--- config.mk ---
export PLATFORM = ihp-sg13g2
export DESIGN_NAME = arithmetic_unit_flat
export DESIGN_NICKNAME = d
export VERILOG_FILES = /design/src/rtl/arithmetic_unit_if.sv /design/src/rtl/arithmetic_unit.sv /design/src/flat_wrapper.sv
export SDC_FILE = /design/constraint.sdc
export NUM_CORES = 1
export LEC_CHECK = 0
export BUFFER_PORTS_ARGS = -buffer_cell sg13g2_buf_2
export CAP_MARGIN = 30
export CORE_ASPECT_RATIO = 1.4
export CORE_MARGIN = 22
export CORE_UTILIZATION = 58
export CTS_CLUSTER_DIAMETER = 30
export CTS_CLUSTER_SIZE = 8
export DETAILED_ROUTE_END_ITERATION = 12
export PLACE_DENSITY_LB_ADDON = 0.25
export SLEW_MARGIN = 5
export SYNTH_ARGS = -nofsm -noshare
export SYNTH_HDL_FRONTEND = slang
export SYNTH_SLANG_ARGS = --single-unit
export TNS_END_PERCENT = 20
--- constraint.sdc ---
create_clock -name clk -period 4 [get_ports clk]
set_input_delay 0 -clock clk [delete_from_list [all_inputs] [get_ports clk]]
set_output_delay 0 -clock clk [all_outputs]
set_load 0.03 [all_outputs]
--- src/rtl/arithmetic_unit_if.sv ---
// Operand/opcode/result bundle for arithmetic_unit; the opcode source
// drives through master, the datapath sits on slave.
interface arithmetic_unit_if #(
  parameter int WIDTH = 8
);
  logic [WIDTH-1:0] a;
  logic [WIDTH-1:0] b;
  logic [1:0]       opcode;
  logic             res_en;
  logic [1:0]       op_select;
  logic [WIDTH-1:0] result;
  logic [WIDTH-1:0] q;
  logic             carry;
  logic             zero;
  logic             dz;

  modport master (
    output a, b, opcode, res_en,
    input  op_select, result, q, carry, zero, dz
  );

  modport slave (
    input  a, b, opcode, res_en,
    output op_select, result, q, carry, zero, dz
  );
endinterface

--- src/rtl/arithmetic_unit.sv ---
// Single-cycle add/sub/div/mul datapath with gated, registered output.
// Flag logic (carry/zero/dz) is built only with ARITHMETIC_UNIT_FLAGS_EN.
module arithmetic_unit #(
  parameter int WIDTH = 8
) (
  input  logic             clk,
  input  logic             rst,
  arithmetic_unit_if.slave io
);

  typedef enum logic [1:0] {
    OP_ADD = 2'b00,
    OP_SUB = 2'b01,
    OP_DIV = 2'b10,
    OP_MUL = 2'b11
  } op_e;

  op_e              op;
  logic [WIDTH-1:0] add_r, sub_r, mul_r, quo, res_raw, q_d, q_q;
  logic             div_by_zero;

  assign op           = op_e'(io.opcode);
  assign io.op_select = io.opcode;
  assign div_by_zero  = (io.b == '0);

  // Restoring divider unrolled over WIDTH stages, MSB first; the remainder
  // of stage 0 is never needed, so only stages WIDTH-1..1 carry one out.
  logic [WIDTH-1:1][WIDTH-1:0] rem_stg;

  for (genvar i = 0; i < WIDTH; i++) begin : g_div
    logic [WIDTH:0] sh;
    logic           ge;
    if (i == WIDTH-1) begin : g_first
      assign sh = {{WIDTH{1'b0}}, io.a[i]};
    end else begin : g_next
      assign sh = {rem_stg[i+1], io.a[i]};
    end
    assign ge     = (sh >= {1'b0, io.b});
    assign quo[i] = ge;
    if (i > 0) begin : g_rem
      assign rem_stg[i] = ge ? WIDTH'(sh - {1'b0, io.b}) : sh[WIDTH-1:0];
    end
  end

`ifdef ARITHMETIC_UNIT_FLAGS_EN
  logic [WIDTH:0]     sum_w, dif_w;
  logic [2*WIDTH-1:0] prod_w;
  logic               cy_raw, dz_raw;
  logic               carry_d, zero_d, dz_d;
  logic               carry_q, zero_q, dz_q;

  assign sum_w  = {1'b0, io.a} + {1'b0, io.b};
  assign dif_w  = {1'b0, io.a} - {1'b0, io.b};
  assign prod_w = {{WIDTH{1'b0}}, io.a} * {{WIDTH{1'b0}}, io.b};
  assign add_r  = sum_w[WIDTH-1:0];
  assign sub_r  = dif_w[WIDTH-1:0];
  assign mul_r  = prod_w[WIDTH-1:0];

  // Top bit of the 9-bit difference is the borrow (a < b).
  always_comb begin
    cy_raw = 1'b0;
    dz_raw = 1'b0;
    unique case (op)
      OP_ADD: cy_raw = sum_w[WIDTH];
      OP_SUB: cy_raw = dif_w[WIDTH];
      OP_DIV: dz_raw = div_by_zero;
      OP_MUL: cy_raw = |prod_w[2*WIDTH-1:WIDTH];
    endcase
  end
`else
  assign add_r = io.a + io.b;
  assign sub_r = io.a - io.b;
  assign mul_r = io.a * io.b;
`endif

  always_comb begin
    res_raw = '0;
    unique case (op)
      OP_ADD: res_raw = add_r;
      OP_SUB: res_raw = sub_r;
      OP_DIV: res_raw = div_by_zero ? '1 : quo;
      OP_MUL: res_raw = mul_r;
    endcase
  end

  assign io.result = res_raw;

  always_comb begin
    q_d = io.res_en ? res_raw : '0;
  end

  always_ff @(posedge clk or negedge rst) begin
    if (!rst) q_q <= '0;
    else      q_q <= q_d;
  end

  assign io.q = q_q;

`ifdef ARITHMETIC_UNIT_FLAGS_EN
  // Gated result never reports carry/dz; zero follows the gated value.
  always_comb begin
    carry_d = io.res_en & cy_raw;
    dz_d    = io.res_en & dz_raw;
    zero_d  = (q_d == '0);
  end

  always_ff @(posedge clk or negedge rst) begin
    if (!rst) begin
      carry_q <= 1'b0;
      zero_q  <= 1'b0;
      dz_q    <= 1'b0;
    end else begin
      carry_q <= carry_d;
      zero_q  <= zero_d;
      dz_q    <= dz_d;
    end
  end

  assign io.carry = carry_q;
  assign io.zero  = zero_q;
  assign io.dz    = dz_q;
`else
  assign io.carry = 1'b0;
  assign io.zero  = 1'b0;
  assign io.dz    = 1'b0;
`endif

endmodule

--- src/flat_wrapper.sv ---
// flat-port wrapper written by rule: the top's interface ports become plain ports
module arithmetic_unit_flat 
#(
  parameter int WIDTH = 8
)
  (clk, rst, io_a, io_b, io_opcode, io_res_en, io_op_select, io_result, io_q, io_carry, io_zero, io_dz);
  arithmetic_unit_if #(.WIDTH(WIDTH)) io_i ();
  input  logic clk;
  input  logic rst;
  input wire logic [$bits(io_i.a)-1:0] io_a;
  input wire logic [$bits(io_i.b)-1:0] io_b;
  input wire logic [$bits(io_i.opcode)-1:0] io_opcode;
  input wire logic [$bits(io_i.res_en)-1:0] io_res_en;
  output wire logic [$bits(io_i.op_select)-1:0] io_op_select;
  output wire logic [$bits(io_i.result)-1:0] io_result;
  output wire logic [$bits(io_i.q)-1:0] io_q;
  output wire logic [$bits(io_i.carry)-1:0] io_carry;
  output wire logic [$bits(io_i.zero)-1:0] io_zero;
  output wire logic [$bits(io_i.dz)-1:0] io_dz;
  assign io_i.a = io_a;
  assign io_i.b = io_b;
  assign io_i.opcode = io_opcode;
  assign io_i.res_en = io_res_en;
  assign io_op_select = io_i.op_select;
  assign io_result = io_i.result;
  assign io_q = io_i.q;
  assign io_carry = io_i.carry;
  assign io_zero = io_i.zero;
  assign io_dz = io_i.dz;
  arithmetic_unit #(.WIDTH(WIDTH)) u_core (.clk(clk), .rst(rst), .io(io_i));
endmodule
==> metrics, run 1 <==
Crit-path slowest cell=a221oi_1; DR DRC count=0; Die ar.=0.0242 mm²; sequential fraction of the synthesis area=5.47%; Design Power=664 µW; CP Depth=34; Logic pwr share=74.8%; Pwr Density=78.4 mW/mm²; CP startpoint=io_b[6]; Initial Util=59.6%; initial antenna violation count=0; vias in the first global route=5,071; Slew HR=89.4%; first-pass GRT wire length=31.4 mm; Final Non-Filler Cells=853; Fmax achieved=234 MHz; status=complete, but fails checks; P&R area growth vs syn=18.2%; clk sink count=8; Internal=357 µW; Worst-Margin Slew=266 ps; Worst IR Drop VDD=1.27 mV; DRT iter0 DRCs=561; total of max-cap violations=0; xor/xnor share of the synthesized area=16.0%; Ys Warns=1; antenna diode count=0; tapcell count=0; multiplexer share of the synthesized area=1.52%; worst-path fanout max=7; Worst setup endpoint=io_result[0]; Min Hold Slack=47.7 ps; Ports=42; share of cells above drive strength 1=9.14%; clk slew on worst S/H paths=30 ps; simple-gate portion of the synthesized area=40.2%; max incr delay on CP=230 ps; Vias/cell=6.56; clock share of power=6.5%; switching power=306 µW; Worst EP arrival=4270 ps; unrepaired setup endpoints after global routing=true; worst path required time=4000 ps; worst-case clock buffer depth=2; worst path bufs/invs=7; final WL=19.3 mm; syn avg cell area=10.3 µm²; GRT Residual Overflow=0; pin count of the biggest net entering global routing=9; Detailed Routing Iterations Pass 1=5; row cnt=34; DIE HEIGHT=176 µm; Sequential cell area=392 µm²; post-layout util=70.4%; max-fanout violation count=0; RePlAce Congestion=0.512; min cycle time layout=4270 ps; Port Buf Inserts=38; CTS H-tree depth=1; TritonCTS buffer count=3; number of distinct library cells after synthesis=34; Post-Synthesis Cells=699; Routed Antenna Nets=0; share of power burned in registers=18.6%; Metal4 routed WL=2.89 mm; Setup WS pre-CTS=-389 ps; Synth Flop Type=dfrbpq_1; complex-gate fraction of the synthesized area=26.9%; Filler Cell Count=651; CP delay by family, top=compound AO/OA/AOI/OAI gates; failing checks=setup timing; most numerous cell on the critical path=a221oi_1; Setup crit start kind=primary input; Hold Crit Class=primary input to flip-flop; Final Hold Viols=0; Post-layout nets=876; Post-DP Area=0.00824 mm²; CTS root buffer=buf_4; GRT Overall Usage=10.9%; dpl cells=841; FF+latch count, synth=8; WS Path Type=primary input to output port; Multi-input gate area=0.00610 mm²; max-slew violations=0; total core area=0.0120 mm²; wl on Metal2=9.22 mm; leak pwr=265 nW; period utilization=107%; Finished Cell Area=0.00847 mm²; CTS tree=done; Mapped Area=0.00717 mm²; crit end category=output port; WL/cell=22.6 µm; DR WL Metal3=7.20 mm; routed via count=5,594; largest family of logic cells by synthesized area=simple AND/OR/NAND/NOR gates; Final setup viols=2; max reg flops=8; die extent in x=138 µm; final setup margin=-270 ps; setup_tns=-442 ps; Post-DP HPWL=16.6 mm; sw frac=46.1%
[layer usage]
layer   GRT usage [%]  vias to the layer above  part of all wire, %
Metal2           30.3                     2450                   48
Metal4           2.01                        0                   15
Metal1              -                     2711                    -
Metal5              0                        -                    0
Metal3           13.7                      433                   37
[kinds of logic (layout without fill, tap and decap cells)]
family          count (synthesis)  after routing
compound gates                183            183
xor+xnor                       79             79
buf+inv                        93            245
flops                           8              8
mux                             6              6
other cells                     1              3
simple gates                  329            329
[placed cells by master, fill, tap and decap left out, drive strengths merged, types with 4 or more instances in the layout]
| master | synthesis | final |
|---|---|---|
| a21oi | 46 | 46 |
| xnor2 | 66 | 66 |
| xor2 | 13 | 13 |
| and4 | 9 | 9 |
| o21ai | 74 | 74 |
| buf | 61 | 213 |
| or4 | 4 | 4 |
| nor4 | 9 | 9 |
| nor3 | 13 | 13 |
| mux2 | 6 | 6 |
| a221oi | 23 | 23 |
| nand3 | 34 | 34 |
| nor2 | 66 | 66 |
| nand3b | 5 | 5 |
| nand4 | 7 | 7 |
| and2 | 28 | 28 |
| or3 | 6 | 6 |
| dfrbpq | 8 | 8 |
| and3 | 4 | 4 |
| nand2b | 19 | 19 |
| nor2b | 11 | 11 |
| or2 | 13 | 13 |
| a21o | 22 | 22 |
| inv | 32 | 32 |
| a22oi | 18 | 18 |
| nand2 | 101 | 101 |
[final cells by class]
| class | count | area share, % |
|---|---|---|
| multi-input combinational | 597 | 72.0 |
| inverter | 32 | 2.06 |
| clock buffer | 3 | 0.514 |
| tie | 3 | 0.257 |
| sequential | 8 | 4.63 |
| timing repair buffer | 210 | 20.6 |
[power by group through the flow]
stage / logic, mW / clock network (mW) / registers [mW]
finish: 0.496 / 0.0434 / 0.124
CTS: 0.489 / 0.0438 / 0.124
global route: 0.544 / 0.0468 / 0.125
detailed placement: 0.480 / 0 / 0.125
global placement: 0.465 / 0 / 0.125
floorplan: 0.344 / 0 / 0.135
[synthesized netlist by cell type (5+ instances only)]
master	n	area share [%]
a21o_1	22	3.9
a21oi_1	41	5.2
a21oi_2	5	1.0
a221oi_1	23	4.7
a22oi_1	18	2.7
and2_1	28	3.5
and4_1	9	1.8
buf_1	50	5.1
buf_4	5	1.0
dfrbpq_1	8	5.5
inv_1	32	2.4
mux2_1	6	1.5
nand2_1	99	10
nand2b_1	19	2.4
nand3_1	34	4.3
nand3b_1	5	0.89
nand4_1	7	1.1
nor2_1	66	6.7
nor2b_1	11	1.4
nor3_1	13	1.6
nor4_1	6	0.91
o21ai_1	74	9.4
or2_1	13	1.6
or3_1	5	0.89
xnor2_1	66	13
xor2_1	13	2.6
[how the worst min path moves through the flow]
stage                            start  slack [ps]  depth (start not counted)                        to
after global placement    io_opcode[1]         220                          2           io_op_select[1]
after CTS                    io_res_en          50                          2  u_core.io.q[2]$_DFF_PN0_
after floorplan                    rst         100                          0  u_core.io.q[0]$_DFF_PN0_
after detailed placement  io_opcode[1]         220                          2           io_op_select[1]
after global routing         io_res_en          60                          2  u_core.io.q[6]$_DFF_PN0_
final                        io_res_en          50                          2  u_core.io.q[2]$_DFF_PN0_
[repair_timing]
action                                 in CTS  in global routing
setup buffers                               9                  0
resized for setup                          12                  5
endpoints found under the hold margin       0                  0
setup endpoints to repair                   4                  4
pin swaps                                  23                  3
hold buffers                                0                  0
(Power assumes the default switching activity.)
==> inputs of run 2 (changes only) <==
Settings changed: ABC_AREA from default to 1, CORE_UTILIZATION 58 to 56, CTS_CLUSTER_SIZE 8 to default.
==> run 2 against run 1 <==
Effect of this change: the run still ends with setup timing unresolved; sequential power barely moved; sequential share of layout area rose by 1.4 points; largest power group unchanged; critical path type unchanged; non-clock buffer count fell by 28; highest routed layer is now Metal5; first-iteration DRC count fell by 36%; die area fell by 18%.
==> metrics, run 2 <==
max-fanout violation count=0; Logic pwr share=73.7%; initial antenna violation count=0; most numerous cell on the critical path=buf_1; unrepaired setup endpoints after global routing=true; worst-case clock buffer depth=2; Post-DP Area=0.00565 mm²; first-pass GRT wire length=21.5 mm; setup_tns=-699 ps; Detailed Routing Iterations Pass 1=5; Mapped Area=0.00519 mm²; P&R area growth vs syn=26.1%; status=complete, but fails checks; DRT iter0 DRCs=360; Final Non-Filler Cells=675; Die ar.=0.0198 mm²; uppermost layer routed=Metal5; CTS tree=done; Design Power=639 µW; Finished Cell Area=0.00655 mm²; dpl cells=579; Post-Synthesis Cells=514; Hold Buf Count CTS=0; Fmax achieved=227 MHz; sw frac=45.4%; Pwr Density=97.5 mW/mm²; Internal=349 µW; DR WL Metal3=4.85 mm; Synth area leaders=xnor2_1 (15%), nand2_1 (15%), xor2_1 (8.1%), dfrbpq_1 (7.5%), a21oi_1 (6.3%); Port Buf Inserts=38; CP startpoint=io_b[6]; DR DRC count=0; Setup WS pre-CTS=-307 ps; Final Hold Viols=0; GRT Residual Overflow=0; RePlAce Congestion=0.521; Worst EP arrival=4400 ps; Worst IR Drop VDD=1.53 mV; final setup margin=-404 ps; sequential fraction of the synthesis area=7.55%; share of cells above drive strength 1=18.2%; pin count of the biggest net entering global routing=9; clock share of power=6.7%; Synth Flop Type=dfrbpq_1; worst path required time=4000 ps; most frequent cells after synthesis=nand2_1 (104), xnor2_1 (55), inv_1 (46); Ports=42; DIE HEIGHT=158 µm; clk slew on worst S/H paths=30 ps; total of max-cap violations=0; share of power burned in registers=19.6%; max-slew violations=0; row cnt=29; Slew HR=86.3%; failing checks=setup timing; max incr delay on CP=170 ps; post-synth top area share=15.4%; Hold Crit Class=primary input to asynchronous set/reset pin; Routed Antenna Nets=0; post-layout util=73.6%; die extent in x=125 µm; number of distinct library cells after synthesis=28; WL/cell=20.4 µm; TritonCTS buffer count=3; min cycle time layout=4400 ps; FF+latch count, synth=8; dominant cell type by area after synthesis=xnor2_1; Metal4 routed WL=1.70 mm; worst-path fanout max=4; period utilization=110%; most frequent cells in the layout=buf_1 (134), nand2_1 (94), xnor2_1 (55); crit end category=output port; Crit-path slowest cell=o21ai_1; max reg flops=8; worst path bufs/invs=27; CTS root buffer=buf_4; Final setup viols=2; vias in the first global route=3,446; switching power=290 µW; antenna diode count=0; tapcell count=0; GRT Overall Usage=9.45%; Initial Util=58.4%; Setup crit start kind=primary input; Vias/cell=5.77; Min Hold Slack=89.8 ps; most common cell after layout, fill and taps aside=buf_1; Post-layout nets=698; count leader, synth=nand2_1; leak pwr=188 nW; WS Path Type=primary input to output port; clk sink count=8; wl on Metal2=7.18 mm; routed via count=3,895; Post-DP HPWL=9.93 mm; syn avg cell area=10.1 µm²; total core area=0.00889 mm²; final WL=13.8 mm; CP delay by family, top=buffers and inverters; Worst-Margin Slew=342 ps; CTS H-tree depth=1; Ys Warns=1
==> run 2: area by class of cell <==
class,count,area (µm²)
Inverter,50,290
Tie cell,3,21.8
Sequential cell,8,392
Clock buffer,3,43.5
Multi-Input combinational cell,429,4320
Fill cell,447,2340
Timing Repair Buffer,182,1480
==> run 2: path summary, 6_finish.rpt <==
check	slack, ps	endpoint	cells after the start
setup / recovery	-400	io_result[0]	60
hold / removal	90	u_core.io.q[5]$_DFF_PN0_	1
max in group asynchronous	3890	u_core.io.q[0]$_DFF_PN0_	1
min in group clk	110	u_core.io.q[0]$_DFF_PN0_	3
==> run 2: power by group through the flow <==
stage	Clock (mW)	Sequential, mW	Combinational, mW
final	0.0429	0.125	0.471
after CTS	0.0437	0.125	0.448
after global routing	0.0469	0.126	0.515
after global placement	0	0.126	0.400
after floorplan	0	0.137	0.309
after detailed placement	0	0.126	0.411
==> run 2: what timing repair did <==
item | 4_1_cts | 5_1_grt
pin swaps | 27 | 21
setup buffers | 82 | 13
cloned | 0 | 0
endpoints found under the hold margin | 0 | 0
gates resized for setup | 22 | 12
setup endpoints to repair | 2 | 4
==> run 2: logic make-up after synthesis <==
group / count (synthesis) / synth area share (%)
other: 1 / 0.140
AO/OA/AOI/OAI: 85 / 16.2
buffers and inverters: 76 / 10.9
XOR/XNOR: 84 / 23.5
flip-flops: 8 / 7.55
AND/OR/NAND/NOR: 260 / 41.7
==> run 2: routing by layer <==
layer	track usage (%)	up-vias
Metal3	11.0	226
Metal2	28.6	1742
Metal5	0	-
Metal1	-	1925
Metal4	0.809	2
==> inputs of run 3 (changes only) <==
Settings changed: ABC_AREA 1 to default, CORE_UTILIZATION 56 to 38.
==> run 3 against run 2 <==
Effect of this change: the flow still finishes with violations (setup timing); combinational power grew 9.8%; critical path depth decreased by 25; cell count rose by 35%; sequential power hardly changed; design area up 37%; core utilization is 25 points lower; clock power is 77% higher; sequential cell count stayed put; first-iteration DRC count grew 29%; highest routed layer is now Metal4.
==> metrics, run 3 (synthesis results as in run 1) <==
antenna diode count=0; DR WL Metal3=7.77 mm; Sequential cell area=392 µm²; TritonCTS buffer count=3; worst path required time=4000 ps; unrepaired setup endpoints after global routing=true; DIE HEIGHT=206 µm; max-slew violations=0; Post-DP HPWL=17.9 mm; die extent in x=160 µm; Ports=42; Initial Util=39.0%; routed via count=5,716; CTS tree=done; Final setup viols=4; most common cell after layout, fill and taps aside=buf_1; Filler Cell Count=1,209; final WL=21.0 mm; clock share of power=10.6%; Hold Crit Class=primary input to flip-flop; max-fanout violation count=0; CTS H-tree depth=1; total core area=0.0184 mm²; DRT iter0 DRCs=463; vias in the first global route=5,061; tapcell count=0; max reg flops=8; clk slew on worst S/H paths=20 ps; Vias/cell=6.27; Die ar.=0.0330 mm²; Detailed Routing Iterations Pass 1=4; status=complete, but fails checks; failing checks=setup timing; wl on Metal2=10.9 mm; P&R area growth vs syn=25.2%; Worst-Margin Slew=290 ps; RePlAce Congestion=0.546; Worst IR Drop VDD=2.19 mV; GRT Overall Usage=8.20%; Multi-input gate area=0.00612 mm²; final setup margin=-535 ps; Pwr Density=79.9 mW/mm²; Post-layout nets=935; crit end category=output port; initial antenna violation count=0; Design Power=717 µW; period utilization=113%; max incr delay on CP=260 ps; Routed Antenna Nets=0; most frequent cells in the layout=buf_1 (203), nand2_1 (99), o21ai_1 (74); worst-path fanout max=5; Fmax achieved=220 MHz; Slew HR=88.4%; Internal=398 µW; clk sink count=8; sw frac=44.4%; most numerous cell on the critical path=a221oi_1; leak pwr=612 nW; WS Path Type=primary input to output port; row cnt=42; Logic pwr share=72.1%; GRT Residual Overflow=0; post-layout util=48.9%; WL/cell=23.0 µm; Setup WS pre-CTS=-516 ps; Metal4 routed WL=2.37 mm; share of power burned in registers=17.3%; Final Hold Viols=0; pin count of the biggest net entering global routing=9; total of max-cap violations=0; Port Buf Inserts=38; worst-case clock buffer depth=2; Crit-path slowest cell=or4_1; DR DRC count=0; Hold Buf Count CTS=0; Worst EP arrival=4540 ps; first-pass GRT wire length=32.2 mm; CTS root buffer=buf_8; share of cells above drive strength 1=9.98%; min cycle time layout=4540 ps; Setup crit start kind=primary input; switching power=318 µW
==> run 3: cell types whose count changed in the layout (fill, tap and decap cells not counted), moves of 14 or more <==
cell,delta
buf_1,+69
o21ai_1,+45
nand2_2,-35
nor2_1,+26
a221oi_1,+23
and2_1,+19
a21o_1,+16
xor2_1,-16
buf_2,+15
inv_1,-14
nor2_2,-14
==> run 3: stage by stage <==
stage | instance area [µm²] | instances | hold slack (ps) | TNS, ps
detailed placement | 8570 | 885 | 211 | -1440
global placement | 8570 | 885 | 212 | -1020
CTS | 8720 | 895 | 82.4 | -587
floorplan | 7180 | 701 | 97.0 | -627
global route | 8970 | 912 | 100 | -2700
finish | 8970 | 912 | 89.9 | -1430
==> run 3: worst paths after layout <==
kind	slack, ps	cells after the start	endpoint	startpoint
worst max-delay path	-540	35	io_result[0]	io_b[4]
worst min-delay path	90	2	u_core.io.q[4]$_DFF_PN0_	io_res_en
max in group asynchronous	3850	1	u_core.io.q[5]$_DFF_PN0_	rst
min in group asynchronous	130	1	u_core.io.q[3]$_DFF_PN0_	rst
==> run 3: critical path: cells and delay by family <==
| kind | cells | cell delay (ps) |
|---|---|---|
| compound gates | 15 | 2010 |
| buf+inv | 9 | 910 |
| mux | 1 | 200 |
| simple gates | 10 | 1390 |
==> run 3: area by class of cell <==
| class | count | area share (%) |
|---|---|---|
| flip-flops and latches | 8 | 4.37 |
| clock buffers | 3 | 0.789 |
| inverters | 32 | 1.94 |
| repair buffers | 269 | 24.4 |
| tie cells | 3 | 0.243 |
| multi-input cells | 597 | 68.2 |
==> run 3: timing repair <==
action | in CTS | in global routing
resized for setup | 5 | 20
setup buffers | 7 | 17
pin swaps | 10 | 39
cloned | 0 | 0
hold endpoints to repair | 0 | 0
setup endpoints to repair | 4 | 4
==> run 3: power by group through the flow <==
stage | clock, mW | sequential (mW) | combinational (mW)
after floorplan | 0 | 0.135 | 0.344
after global placement | 0 | 0.125 | 0.484
after detailed placement | 0 | 0.125 | 0.493
after CTS | 0.0767 | 0.124 | 0.498
after global routing | 0.0785 | 0.125 | 0.565
final | 0.0759 | 0.124 | 0.517
==> run 3: per-layer routing <==
metal	part of all wire (%)	track usage, %
Metal2	52	23.7
Metal3	37	10.3
Metal4	11	0.656
Metal5	0	0
